$ cat src/rtl/scm_fifo_pkg.sv
// Shared defaults and types for the scm65-backed FIFO controller.
// The optional direct-to-output bypass is enabled by defining SCM_FIFO_BYPASS_EN.
package scm_fifo_pkg;

  localparam int DEPTH_DEF = 16;
  localparam int AW_DEF    = 4;
  localparam int DW_DEF    = 16;

  typedef logic [AW_DEF-1:0] ptr_t;
  typedef logic [AW_DEF+1:0] count_t;

endpackage

$ cat src/rtl/scm_fifo_ostage.sv
// Two-entry in-order output buffer that hides the macro read latency.
// OUT_DATA always comes from the head register, never straight from the macro.
module scm_fifo_ostage
  import scm_fifo_pkg::*;
#(
  parameter int DW = DW_DEF
) (
  input  logic          clk_i,
  input  logic          rst_ni,
  input  logic          cap_vld_i,
  input  logic [DW-1:0] cap_data_i,
  output logic          out_valid_o,
  input  logic          out_ready_i,
  output logic [DW-1:0] out_data_o,
  output logic [1:0]    occ_o
);

  logic [DW-1:0] head_q, head_d;
  logic [DW-1:0] tail_q, tail_d;
  logic [1:0]    occ_q, occ_d;
  logic          pop;

  assign out_valid_o = (occ_q != 2'd0);
  assign out_data_o  = head_q;
  assign occ_o       = occ_q;
  assign pop         = out_valid_o & out_ready_i;

  always_comb begin
    head_d = head_q;
    tail_d = tail_q;
    occ_d  = occ_q + {1'b0, cap_vld_i} - {1'b0, pop};
    case ({cap_vld_i, pop})
      2'b10: begin
        if (occ_q == 2'd0) head_d = cap_data_i;
        else               tail_d = cap_data_i;
      end
      2'b01: head_d = tail_q;
      2'b11: begin
        // With two held, the tail advances and the new word takes its slot.
        if (occ_q == 2'd2) begin
          head_d = tail_q;
          tail_d = cap_data_i;
        end else begin
          head_d = cap_data_i;
        end
      end
      default: ;
    endcase
  end

  always_ff @(posedge clk_i or negedge rst_ni) begin
    if (!rst_ni) begin
      head_q <= '0;
      tail_q <= '0;
      occ_q  <= 2'd0;
    end else begin
      head_q <= head_d;
      tail_q <= tail_d;
      occ_q  <= occ_d;
    end
  end

endmodule

$ cat src/rtl/scm_fifo_ctrl.sv
// Synchronous FIFO controller around the 16x16 scm65 macro with valid/ready on both ends.
// Define SCM_FIFO_BYPASS_EN to let pushes into an idle FIFO skip the macro.
module scm_fifo_ctrl
  import scm_fifo_pkg::*;
#(
  parameter int DEPTH = DEPTH_DEF,
  parameter int AW    = AW_DEF,
  parameter int DW    = DW_DEF
) (
  input  logic          CLK,
  input  logic          RSTN,
  input  logic          IN_VALID,
  output logic          IN_READY,
  input  logic [DW-1:0] IN_DATA,
  output logic          OUT_VALID,
  input  logic          OUT_READY,
  output logic [DW-1:0] OUT_DATA,
  output logic          MEM_WE,
  output logic [AW-1:0] MEM_WADDR,
  output logic [DW-1:0] MEM_DIN,
  output logic          MEM_RE,
  output logic [AW-1:0] MEM_RADDR,
  input  logic [DW-1:0] MEM_DOUT,
  output logic [AW+1:0] COUNT,
  output logic          FULL,
  output logic          EMPTY
);

  localparam logic [AW:0] DEPTH_C = (AW+1)'(DEPTH);

  logic [AW-1:0] wptr_q, wptr_d;
  logic [AW-1:0] rptr_q, rptr_d;
  logic [AW:0]   mem_cnt_q, mem_cnt_d;
  logic          rd_inflight_q, rd_inflight_d;
  logic [1:0]    occ;
  logic [2:0]    pend;
  logic          pop, push, mem_push, byp, rd_issue, cap_vld;
  logic [DW-1:0] cap_data;

  // IN_READY is a pure function of registered state.
  assign IN_READY = (mem_cnt_q < DEPTH_C);
  assign FULL     = !IN_READY;
  assign pop      = OUT_VALID & OUT_READY;
  assign push     = IN_VALID & IN_READY & RSTN;

  // Words already owed to the output stage after this cycle's pop.
  assign pend     = {1'b0, occ} + {2'b0, rd_inflight_q} - {2'b0, pop};
  assign rd_issue = (mem_cnt_q != '0) && (pend < 3'd2);

`ifdef SCM_FIFO_BYPASS_EN
  logic [1:0] occ_left;
  assign occ_left = occ - {1'b0, pop};
  assign byp      = push && (mem_cnt_q == '0) && !rd_inflight_q && (occ_left < 2'd2);
`else
  assign byp      = 1'b0;
`endif

  assign mem_push = push & !byp;
  assign cap_vld  = rd_inflight_q | byp;
  assign cap_data = byp ? IN_DATA : MEM_DOUT;

  assign MEM_WE    = mem_push;
  assign MEM_WADDR = wptr_q;
  assign MEM_DIN   = IN_DATA;
  assign MEM_RE    = rd_issue;
  assign MEM_RADDR = rptr_q;

  assign COUNT = (AW+2)'(mem_cnt_q) + (AW+2)'(rd_inflight_q) + (AW+2)'(occ);
  assign EMPTY = (COUNT == '0);

  always_comb begin
    wptr_d        = wptr_q + AW'(mem_push);
    rptr_d        = rptr_q + AW'(rd_issue);
    mem_cnt_d     = mem_cnt_q + (AW+1)'(mem_push) - (AW+1)'(rd_issue);
    rd_inflight_d = rd_issue;
  end

  always_ff @(posedge CLK or negedge RSTN) begin
    if (!RSTN) begin
      wptr_q        <= '0;
      rptr_q        <= '0;
      mem_cnt_q     <= '0;
      rd_inflight_q <= 1'b0;
    end else begin
      wptr_q        <= wptr_d;
      rptr_q        <= rptr_d;
      mem_cnt_q     <= mem_cnt_d;
      rd_inflight_q <= rd_inflight_d;
    end
  end

  scm_fifo_ostage #(.DW(DW)) u_ostage (
    .clk_i       (CLK),
    .rst_ni      (RSTN),
    .cap_vld_i   (cap_vld),
    .cap_data_i  (cap_data),
    .out_valid_o (OUT_VALID),
    .out_ready_i (OUT_READY),
    .out_data_o  (OUT_DATA),
    .occ_o       (occ)
  );

endmodule

$ cat config.mk
export PLATFORM = ihp-sg13g2
export DESIGN_NAME = scm_fifo_ctrl
export DESIGN_NICKNAME = d
export VERILOG_FILES = /design/src/rtl/scm_fifo_pkg.sv /design/src/rtl/scm_fifo_ostage.sv /design/src/rtl/scm_fifo_ctrl.sv
export SDC_FILE = /design/constraint.sdc
export NUM_CORES = 1
export LEC_CHECK = 0
export BUFFER_PORTS_ARGS = -buffer_cell sg13g2_buf_2
export CAP_MARGIN = 5
export CELL_PAD_IN_SITES_DETAIL_PLACEMENT = 2
export CELL_PAD_IN_SITES_GLOBAL_PLACEMENT = 2
export CORE_AREA = 18 18 154 130
export DETAILED_ROUTE_END_ITERATION = 10
export DIE_AREA = 0 0 172 148
export PLACE_DENSITY = 0.81
export SYNTH_ARGS = -nofsm -noshare
export SYNTH_HDL_FRONTEND = slang
export SYNTH_HIERARCHICAL = 1
export SYNTH_SLANG_ARGS = --single-unit
$ cat constraint.sdc
create_clock -name CLK -period 3.15 [get_ports CLK]
set_clock_uncertainty 0.05 [all_clocks]
set_input_delay 0.4725 -clock CLK [delete_from_list [all_inputs] [get_ports CLK]]
set_output_delay 0.4725 -clock CLK [all_outputs]
set_load 0.03 [all_outputs]
==> results of run 1 <==
[metal layers]
metal   global-route usage  up-vias
Metal1                   -      850
Metal2              0.1098      764
Metal3             0.07566        6
Metal4           0.0005332        0
Metal5                   0        -
[cells by family after synthesis]
family | after synthesis | share of synthesized area
muxes | 53 | 0.2190
DFF | 48 | 0.5266
and+or+nand+nor | 43 | 0.08939
buffers and inverters | 30 | 0.07314
xor gates and xnor gates | 21 | 0.06826
AOI/OAI and AO/OA | 11 | 0.02357
[cell type report]
class,instances,share of cell area
clock buffer,9,0.02635
inverter,3,0.004392
multi-input combinational,128,0.3605
sequential,48,0.4744
timing repair buffer,78,0.1343
[sequential cells by signal, indices dropped and copies added, names as in the netlist]
| name | cells |
|---|---|
| u_ostage/tail_q | 16 |
| MEM_RADDR | 4 |
| mem_cnt_q | 5 |
| u_ostage/occ_o | 2 |
| rd_inflight_q | 1 |
| u_ostage/out_data_o | 16 |
| MEM_WADDR | 4 |
[through the flow]
| step | hold slack, ps | setup WS [ps] | total power [µW] |
|---|---|---|---|
| final | 239.8 | 1225 | 2859 |
| after global routing | 258.0 | 1094 | 3039 |
| after CTS | 241.6 | 1197 | 2905 |
| after detailed placement | 230.2 | 1373 | 2662 |
| after global placement | 221.0 | 1422 | 2626 |
| after floorplan | 248.8 | 1609 | 2340 |
[report_power, final]
| group | internal (µW) | switching [µW] |
|---|---|---|
| logic | 582 | 645 |
| registers | 1260 | 137 |
| clock network | 105 | 130 |
[Yosys cell counts, drive strengths merged (4+ instances only)]
master and n:
buf 27, dfrbpq 48, mux2 53, nand2 9, nand3 5, nor2 6, nor2b 4, nor4 4
o21ai 7, or2 5, xnor2 18
[cells in the final DEF (no fill, tap or decap), drive strengths merged]
| master | n |
|---|---|
| nand4 | 3 |
| nor4 | 4 |
| nand3 | 5 |
| and2 | 3 |
| nand2 | 9 |
| xor2 | 3 |
| buf | 87 |
| inv | 3 |
| nor2 | 6 |
| mux2 | 53 |
| or3 | 3 |
| nand3b | 1 |
| dfrbpq | 48 |
| a221oi | 1 |
| xnor2 | 18 |
| nor2b | 4 |
| a21oi | 3 |
| or2 | 5 |
| o21ai | 7 |
[final timing paths]
| path | start | end | slack [ps] | cells past startpoint |
|---|---|---|---|---|
| worst max-delay path | u_ostage/occ_o[0]$_DFF_PN0_ | MEM_RE | 1230 | 7 |
| worst min-delay path | MEM_WADDR[3]$_DFF_PN0_ | MEM_WADDR[3]$_DFF_PN0_ | 240 | 1 |
| worst max register to register | u_ostage/occ_o[0]$_DFF_PN0_ | mem_cnt_q[2]$_DFF_PN0_ | 1430 | 9 |
| worst min register to register | MEM_WADDR[3]$_DFF_PN0_ | MEM_WADDR[3]$_DFF_PN0_ | 240 | 1 |
| max in group asynchronous | RSTN | u_ostage/tail_q[15]$_DFFE_PN0P_ | 1780 | 5 |
| min in group asynchronous | RSTN | MEM_RADDR[1]$_DFF_PN0_ | 600 | 2 |
[critical path: cells and delay by family (launching register included)]
family / cells / cell delay [ps]
simple gates: 3 / 480
buf+inv: 3 / 320
flops: 1 / 220
mux: 1 / 140
==> flow_metrics.py, run 1 <==
metrics = {
    "placement": {
        "numPortBuffers": 55,
        "place_area_um2": 4826,
        "globalplace.congestion": 0.4917,
        "dp.cells": 257,
        "hpwl_um": 6478,
    },
    "drt": {
        "wl_metal4_um": 12,
        "ant_nets": 0,
        "vias": 1620,
        "drc": 0,
        "top_layer": "Metal4",
        "metal3_length_um": 3706,
        "drt-pass1-iter-count": 4,
        "routed_wirelength_um": 8144,
        "drt-metal2-wl_um": 4425,
        "avgRoutedWirePerCell_um": 30.62,
        "vias_per_cell": 6.090,
        "drt-initial-drc-count": 85,
    },
    "yosys": {
        "synth_top_area_share": 0.5266,
        "synth_area_leaders": "dfrbpq_1 53%, mux2_1 18%, xnor2_1 5.9%",
        "yosysTopAreaCell": "dfrbpq_1",
        "synthFlopType": "dfrbpq_1",
        "ys_seq_elements": 48,
        "yosysSeqAreaShare": 0.5266,
        "syn_area_um2": 4465,
        "postSynthAreaPerCell_um2": 21.68,
        "synthCells": 206,
        "synthesis.nets": 242,
        "synth_cell_types": 28,
        "ys_warn_count": 4,
    },
    "global_route": {
        "grt_max_degree": 9,
        "grt_overflow_total": 0,
        "antenna_found_initial": 0,
        "grt_pass1_wl_um": 12970,
        "grt_usage": 0.04565,
        "grt_pass1_vias": 1862,
    },
    "timing": {
        "max_slew_margin": 0.9004,
        "min_period_ps": 1925,
        "max_freq_mhz": 519.6,
        "tns_ps": 0,
        "finalSetupViolCount": 0,
        "hold_viol": 0,
        "drv_fanout": 0,
        "rsz0062_at_grt": "no",
        "fin_crit_sh": 0.6110,
        "finalMaxSlewViolations": 0,
        "worstMarginPinSlew_ps": 249.8,
    },
    "floorplan": {
        "rows": 29,
        "n_tap_cell": 0,
        "die-area_um2": 25460,
        "die_h_um": 148,
        "core_area_um2": 14840,
        "fp.dieW_um": 172,
        "io-pin-count": 88,
        "floorplan.initialDensity": 0.3009,
    },
    "clock_network": {
        "cts.sinks": 48,
        "cts_tree": "done",
        "cts_resized": 0,
        "h-tree-depth": 3,
        "clk_latency_ps": 230,
        "cts_setup_buffers": 0,
        "clk_pin_slew_ps": 50,
        "hold_buffers": 0,
        "cts_buffers": 9,
        "ctsLongestPathBuffers": 2,
        "clockRootBuffer": "buf_4",
    },
    "critical_path": {
        "cp-end-kind": "output pin",
        "critPathMaxStageDelay_ps": 230,
        "critical_path.cell_chain": "buf_1 -> or2_2 -> nand3b_1 -> mux2_1 -> or3_2 -> inv_4 -> buf_2",
        "crit_type": "reg2out",
        "cp.arrival_ps": 1400,
        "cp.required_ps": 2630,
        "cp_max_fo": 8,
        "startpoint_type": "flop",
        "slowest_stage": "or3_2",
    },
    "hold_path": {
        "hold_path.class": "reg2reg",
    },
    "layout": {
        "final_net_count": 304,
        "multiInputGateArea_um2": 1787,
        "post_layout_nonfiller_instances": 266,
        "diodes": 0,
        "ff_latch_area_um2": 2351,
        "drive_above_1_share": 0.2932,
        "fin_area_um2": 4957,
        "final_util": 0.3341,
        "syn_to_final_growth_pct": 11.01,
        "fillers": 993,
    },
    "job": {
        "maxCapViolations": 0,
    },
    "power_and_ir_drop": {
        "power_leakage_uw": 0.6403,
        "p_per_area_nw_per_um2": 576.9,
        "vdd_drop_max_mv": 5.897,
    },
    "outcome": {
        "status": "completed",
    },
}
Power figures use the tool's default switching activity.
==> run 2: changes to the inputs <==
Settings changed: ABC_AREA from default to 1, CORE_AREA 18 18 154 130 to 18 18 157 132, DIE_AREA 0 0 172 148 to 0 0 175 150, PLACE_DENSITY 0.81 to 0.87.
Clock period 3.15 ns to 1.9 ns, I/O delays scaled along.
==> run 2 against run 1 <==
Worst setup slack worse by 1000 ps. Combinational power rose by 69%. Wire length grew 20%. Core utilization rose by 1.5 points. Cell area rose by 7.2%. Count of clock-buffer cells in the layout unchanged. Die area up 3.1%. Cell count up 42%. Via count up 30%. Critical endpoint is now COUNT[4]. Largest power group unchanged.
==> flow_metrics.py, run 2 <==
metrics = {
    "clock_network": {
        "hold_buffers": 0,
        "clockRootBuffer": "buf_8",
        "h-tree-depth": 3,
        "cts_setup_buffers": 0,
        "cts_buffers": 9,
        "clk_pin_slew_ps": 30,
        "cts.sinks": 48,
        "cts_tree": "done",
        "clk_latency_ps": 170,
        "cts_resized": 0,
        "ctsLongestPathBuffers": 2,
    },
    "yosys": {
        "synth_top_area_share": 0.5027,
        "ys_seq_elements": 48,
        "synthFlopType": "dfrbpq_1",
        "yosysTopAreaCell": "dfrbpq_1",
        "synth_common_cells": "75 x nand2_1, 48 x dfrbpq_1, 43 x inv_1",
        "synthCells": 319,
        "ys_warn_count": 4,
        "syn_area_um2": 4678,
        "yosysSeqAreaShare": 0.5027,
        "postSynthAreaPerCell_um2": 14.66,
        "synth_area_leaders": "dfrbpq_1 50%, nand2_1 12%, nand3_1 8.0%",
        "yosysMostFrequentCell": "nand2_1",
        "synthesis.nets": 355,
        "synth_cell_types": 23,
    },
    "global_route": {
        "grt_pass1_vias": 2358,
        "grt_pass1_wl_um": 15360,
        "antenna_found_initial": 0,
        "grt_overflow_total": 0,
        "grt_max_degree": 9,
        "grt_usage": 0.05213,
    },
    "layout": {
        "diodes": 0,
        "final_net_count": 417,
        "mostFrequentLayoutCell": "nand2_1",
        "post_layout_nonfiller_instances": 379,
        "drive_above_1_share": 0.2612,
        "final_util": 0.3495,
        "syn_to_final_growth_pct": 13.62,
        "final_cell_mix": "75 x nand2_1, 55 x buf_2, 48 x dfrbpq_1, 43 x inv_1, 41 x nand3_1",
        "fin_area_um2": 5314,
    },
    "power_and_ir_drop": {
        "p_sw_frac": 0.3647,
        "p_comb_frac": 0.415,
        "clockPowerShare": 0.119,
        "switchingPower_uw": 1831,
        "p_per_area_nw_per_um2": 944.6,
        "power_leakage_uw": 0.6340,
        "vdd_drop_max_mv": 9.998,
        "p_seq_frac": 0.466,
        "p_int_uw": 3189,
    },
    "critical_path": {
        "startpoint_type": "flop",
        "r2r_start": "u_ostage/occ_o[0]$_DFF_PN0_",
        "crit_type": "reg2out",
        "cp_max_fo": 7,
        "r2r_end": "mem_cnt_q[4]$_DFF_PN0_",
        "cp-end-kind": "output pin",
        "reg2reg_setup_slack_ps": 540,
        "cp.required_ps": 1560,
        "cp.arrival_ps": 1350,
        "reg2reg_depth": 13,
    },
    "drt": {
        "vias": 2105,
        "avgRoutedWirePerCell_um": 25.68,
        "drt-pass1-iter-count": 4,
        "ant_nets": 0,
        "routed_wirelength_um": 9733,
        "drt-initial-drc-count": 137,
        "vias_per_cell": 5.554,
        "drc": 0,
    },
    "floorplan": {
        "n_tap_cell": 0,
        "fp.dieW_um": 175,
        "die_h_um": 150,
        "die-area_um2": 26250,
        "rows": 29,
        "floorplan.initialDensity": 0.3076,
        "io-pin-count": 88,
        "core_area_um2": 15210,
    },
    "timing": {
        "tns_ps": 0,
        "fin_crit_sh": 0.8862,
        "holdWs_ps": 229.3,
        "rsz0062_at_grt": "no",
        "max_freq_mhz": 593.9,
        "finalMaxSlewViolations": 0,
        "min_period_ps": 1684,
        "finalSetupViolCount": 0,
        "drv_fanout": 0,
        "hold_viol": 0,
        "worstMarginPinSlew_ps": 271.4,
        "max_slew_margin": 0.8918,
    },
    "hold_path": {
        "hold_path.class": "reg2reg",
        "hold_start": "MEM_WADDR[3]$_DFF_PN0_",
        "hold_end": "MEM_WADDR[3]$_DFF_PN0_",
        "hold_depth": 1,
    },
    "placement": {
        "hpwl_um": 7690,
        "numPortBuffers": 55,
        "globalplace.congestion": 0.4996,
        "dp.cells": 370,
        "place_area_um2": 5102,
    },
    "outcome": {
        "status": "completed",
    },
    "job": {
        "maxCapViolations": 0,
    },
}
-- run 2: cell count changes in the layout (fill, tap and decap cells not counted), moves of 9 or more --
cell / delta
xnor2_1: -9
buf_4: -9
nand2_1: +66
o21ai_1: +15
nand3_1: +36
mux2_1: -44
buf_8: +9
mux2_2: -9
nand2_2: +23
inv_1: +41
-- run 2: final cells by class --
| cell class | count | area, µm² |
|---|---|---|
| fill | 1063 | 9892 |
| sequential | 48 | 2351 |
| multi-input combinational | 198 | 1818 |
| timing repair buffer | 76 | 651.4 |
| inverter | 48 | 281.2 |
| clock buffer | 9 | 212.3 |
-- run 2: power by group through the flow --
stage	logic (µW)	registers, µW	clock network (µW)
after CTS	2130	2350	613
final	2080	2340	596
after floorplan	1280	2530	0
after global placement	2050	2340	0
after detailed placement	2120	2360	0
after global routing	2320	2390	652
-- run 2: kinds of logic (layout without fill, tap and decap cells) --
| family | count (synthesis) | in the layout | synth area share |
|---|---|---|---|
| AO/OA/AOI/OAI | 25 | 25 | 0.04926 |
| XOR/XNOR | 17 | 17 | 0.05275 |
| buffers and inverters | 73 | 133 | 0.1086 |
| flip-flops | 48 | 48 | 0.5027 |
| AND/OR/NAND/NOR | 156 | 156 | 0.2867 |
-- run 2: layer usage --
metal	wire length, µm	up-vias	GRT usage
Metal1	-	1138	-
Metal4	99	3	0.0001784
Metal3	4349	13	0.08408
Metal5	12	-	0
Metal2	5272	951	0.1304
-- run 2: worst max path at each step --
stage / depth (start not counted) / slack [ps] / from / endpoint
3_3_place_gp: 7 / 490 / u_ostage/occ_o[0]$_DFF_PN0_ / COUNT[4]
5_1_grt: 7 / 90 / u_ostage/occ_o[0]$_DFF_PN0_ / COUNT[4]
2_1_floorplan: 5 / 350 / u_ostage/occ_o[0]$_DFF_PN0_ / EMPTY
3_5_place_dp: 7 / 410 / u_ostage/occ_o[0]$_DFF_PN0_ / COUNT[4]
4_1_cts: 7 / 210 / u_ostage/occ_o[0]$_DFF_PN0_ / COUNT[4]
6_report: 7 / 220 / rd_inflight_q$_DFF_PN0_ / COUNT[4]
-- run 2: worst max-delay path: stages, from the launching register on --
cell      delay, ps
dfrbpq_1        270
nor2_2           90
o21ai_1         170
nand2_1         100
o21ai_1         140
nand2_1         160
xnor2_1         120
buf_2           120
-- run 2: per-stage QoR --
| stage | power [µW] | setup slack, ps |
|---|---|---|
| 6_report | 5020 | 216.1 |
| 5_1_grt | 5368 | 87.33 |
| 4_1_cts | 5094 | 214.9 |
| 3_5_place_dp | 4479 | 412.6 |
| 3_3_place_gp | 4384 | 487.4 |
| 2_1_floorplan | 3811 | 346.3 |
==> run 3: changes to the inputs <==
Settings changed: CELL_PAD_IN_SITES_DETAIL_PLACEMENT 2 to default, CELL_PAD_IN_SITES_GLOBAL_PLACEMENT 2 to default, PLACE_DENSITY 0.87 to 0.61.
==> run 3 against run 2 <==
Global-route usage down 0.56 points. Sequential power about the same. Largest power group unchanged. Cell area unchanged. Cell count unchanged.
==> flow_metrics.py, run 3 (synthesis gave the netlist of run 2 again) <==
metrics = {
    "outcome": {
        "status": "completed",
    },
    "drt": {
        "ant_nets": 0,
        "drt-metal2-wl_um": 4343,
        "vias": 2045,
        "drt-pass1-iter-count": 4,
        "drt-initial-drc-count": 89,
        "wl_metal4_um": 17,
        "routed_wirelength_um": 8609,
        "vias_per_cell": 5.396,
        "avgRoutedWirePerCell_um": 22.72,
        "drc": 0,
        "metal3_length_um": 4249,
    },
    "power_and_ir_drop": {
        "p_per_area_nw_per_um2": 932.1,
        "p_total_uw": 4954,
        "power_leakage_uw": 0.6411,
        "vdd_drop_max_mv": 20.94,
    },
    "critical_path": {
        "cp-end-kind": "output pin",
        "cp_max_fo": 7,
        "cp.required_ps": 1560,
        "startpoint_type": "flop",
        "crit_type": "reg2out",
        "cp.arrival_ps": 1310,
    },
    "floorplan": {
        "floorplan.initialDensity": 0.3076,
        "core_area_um2": 15210,
        "die-area_um2": 26250,
        "n_tap_cell": 0,
        "fp.dieW_um": 175,
        "die_h_um": 150,
        "rows": 29,
        "io-pin-count": 88,
    },
    "layout": {
        "final_net_count": 417,
        "final_cell_mix": "75 x nand2_1, 55 x buf_2, 48 x dfrbpq_1, 43 x inv_1, 41 x nand3_1",
        "drive_above_1_share": 0.2612,
        "syn_to_final_growth_pct": 13.62,
        "diodes": 0,
        "fin_area_um2": 5314,
        "mostFrequentLayoutCell": "nand2_1",
    },
    "hold_path": {
        "hold_path.class": "reg2reg",
    },
    "timing": {
        "max_slew_margin": 0.8970,
        "finalSetupViolCount": 0,
        "drv_fanout": 0,
        "tns_ps": 0,
        "fin_crit_sh": 0.8669,
        "max_freq_mhz": 607.1,
        "worstMarginPinSlew_ps": 258.3,
        "finalMaxSlewViolations": 0,
        "hold_viol": 0,
        "rsz0062_at_grt": "no",
        "min_period_ps": 1647,
    },
    "clock_network": {
        "clk_pin_slew_ps": 30,
        "cts_buffers": 9,
        "ctsLongestPathBuffers": 2,
        "cts.sinks": 48,
        "hold_buffers": 0,
        "clk_latency_ps": 170,
        "cts_setup_buffers": 0,
        "cts_resized": 0,
        "cts_tree": "done",
        "h-tree-depth": 3,
        "clockRootBuffer": "buf_8",
    },
    "global_route": {
        "grt_pass1_vias": 2204,
        "grt_pass1_wl_um": 13720,
        "antenna_found_initial": 0,
        "grt_usage": 0.04654,
        "grt_overflow_total": 0,
        "grt_max_degree": 9,
    },
    "placement": {
        "numPortBuffers": 55,
        "hpwl_um": 6822,
        "globalplace.congestion": 0.5208,
        "place_area_um2": 5102,
    },
    "job": {
        "maxCapViolations": 0,
    },
}
run 3: cell counts in the layout (fill, tap and decap cells not counted):
Identical to the previous run, type by type.
run 3: cell type report:
type                    instances  area [µm²]
repair buffers                 76       651.4
inverters                      48       281.2
multi-input cells             198        1818
flip-flops and latches         48        2351
fillers                      1013        9892
clock buffers                   9       212.3
run 3: through the flow:
stage / setup WS, ps / hold slack [ps] / cells / util
after floorplan: 346.3 / 217.9 / 319 / -
after global placement: 512.0 / 221.9 / 370 / 0.3355
after detailed placement: 442.3 / 224.6 / 370 / 0.3355
after CTS: 246.6 / 233.2 / 379 / 0.3495
after global routing: 80.17 / 245.7 / 379 / 0.3495
final: 252.8 / 226.2 / 379 / 0.3495
run 3: power breakdown:
part / switching [µW] / internal [µW] / total [µW]
combinational: 1290 / 749 / 2040
clock: 237 / 348 / 586
sequential: 237 / 2090 / 2330
run 3: final timing paths:
check / start / to / slack (ps) / cells past startpoint
min in group asynchronous: RSTN / u_ostage/out_data_o[7]$_DFFE_PN0P_ / 430 / 2
max in group asynchronous: RSTN / u_ostage/tail_q[13]$_DFFE_PN0P_ / 800 / 4
min: MEM_RADDR[3]$_DFF_PN0_ / MEM_RADDR[3]$_DFF_PN0_ / 230 / 1
max: u_ostage/occ_o[0]$_DFF_PN0_ / COUNT[4] / 250 / 7
min reg2reg: MEM_RADDR[3]$_DFF_PN0_ / MEM_RADDR[3]$_DFF_PN0_ / 230 / 1
max reg2reg: u_ostage/occ_o[0]$_DFF_PN0_ / mem_cnt_q[4]$_DFF_PN0_ / 550 / 14
run 3: per-layer routing:
layer | up-vias | share of wire | GRT usage
Metal1 | 1129 | - | -
Metal2 | 906 | 0.50 | 0.1045
Metal3 | 10 | 0.49 | 0.08382
Metal4 | 0 | 0.0020 | 0.0001784
Metal5 | - | 0 | 0
run 3: worst max-delay path, stage by stage (launching register included):
cell and delay [ps]:
dfrbpq_1 270, nor2_2 100, o21ai_1 170, nand2_1 80
o21ai_1 110, nand2_1 150, xnor2_1 130, buf_2 120
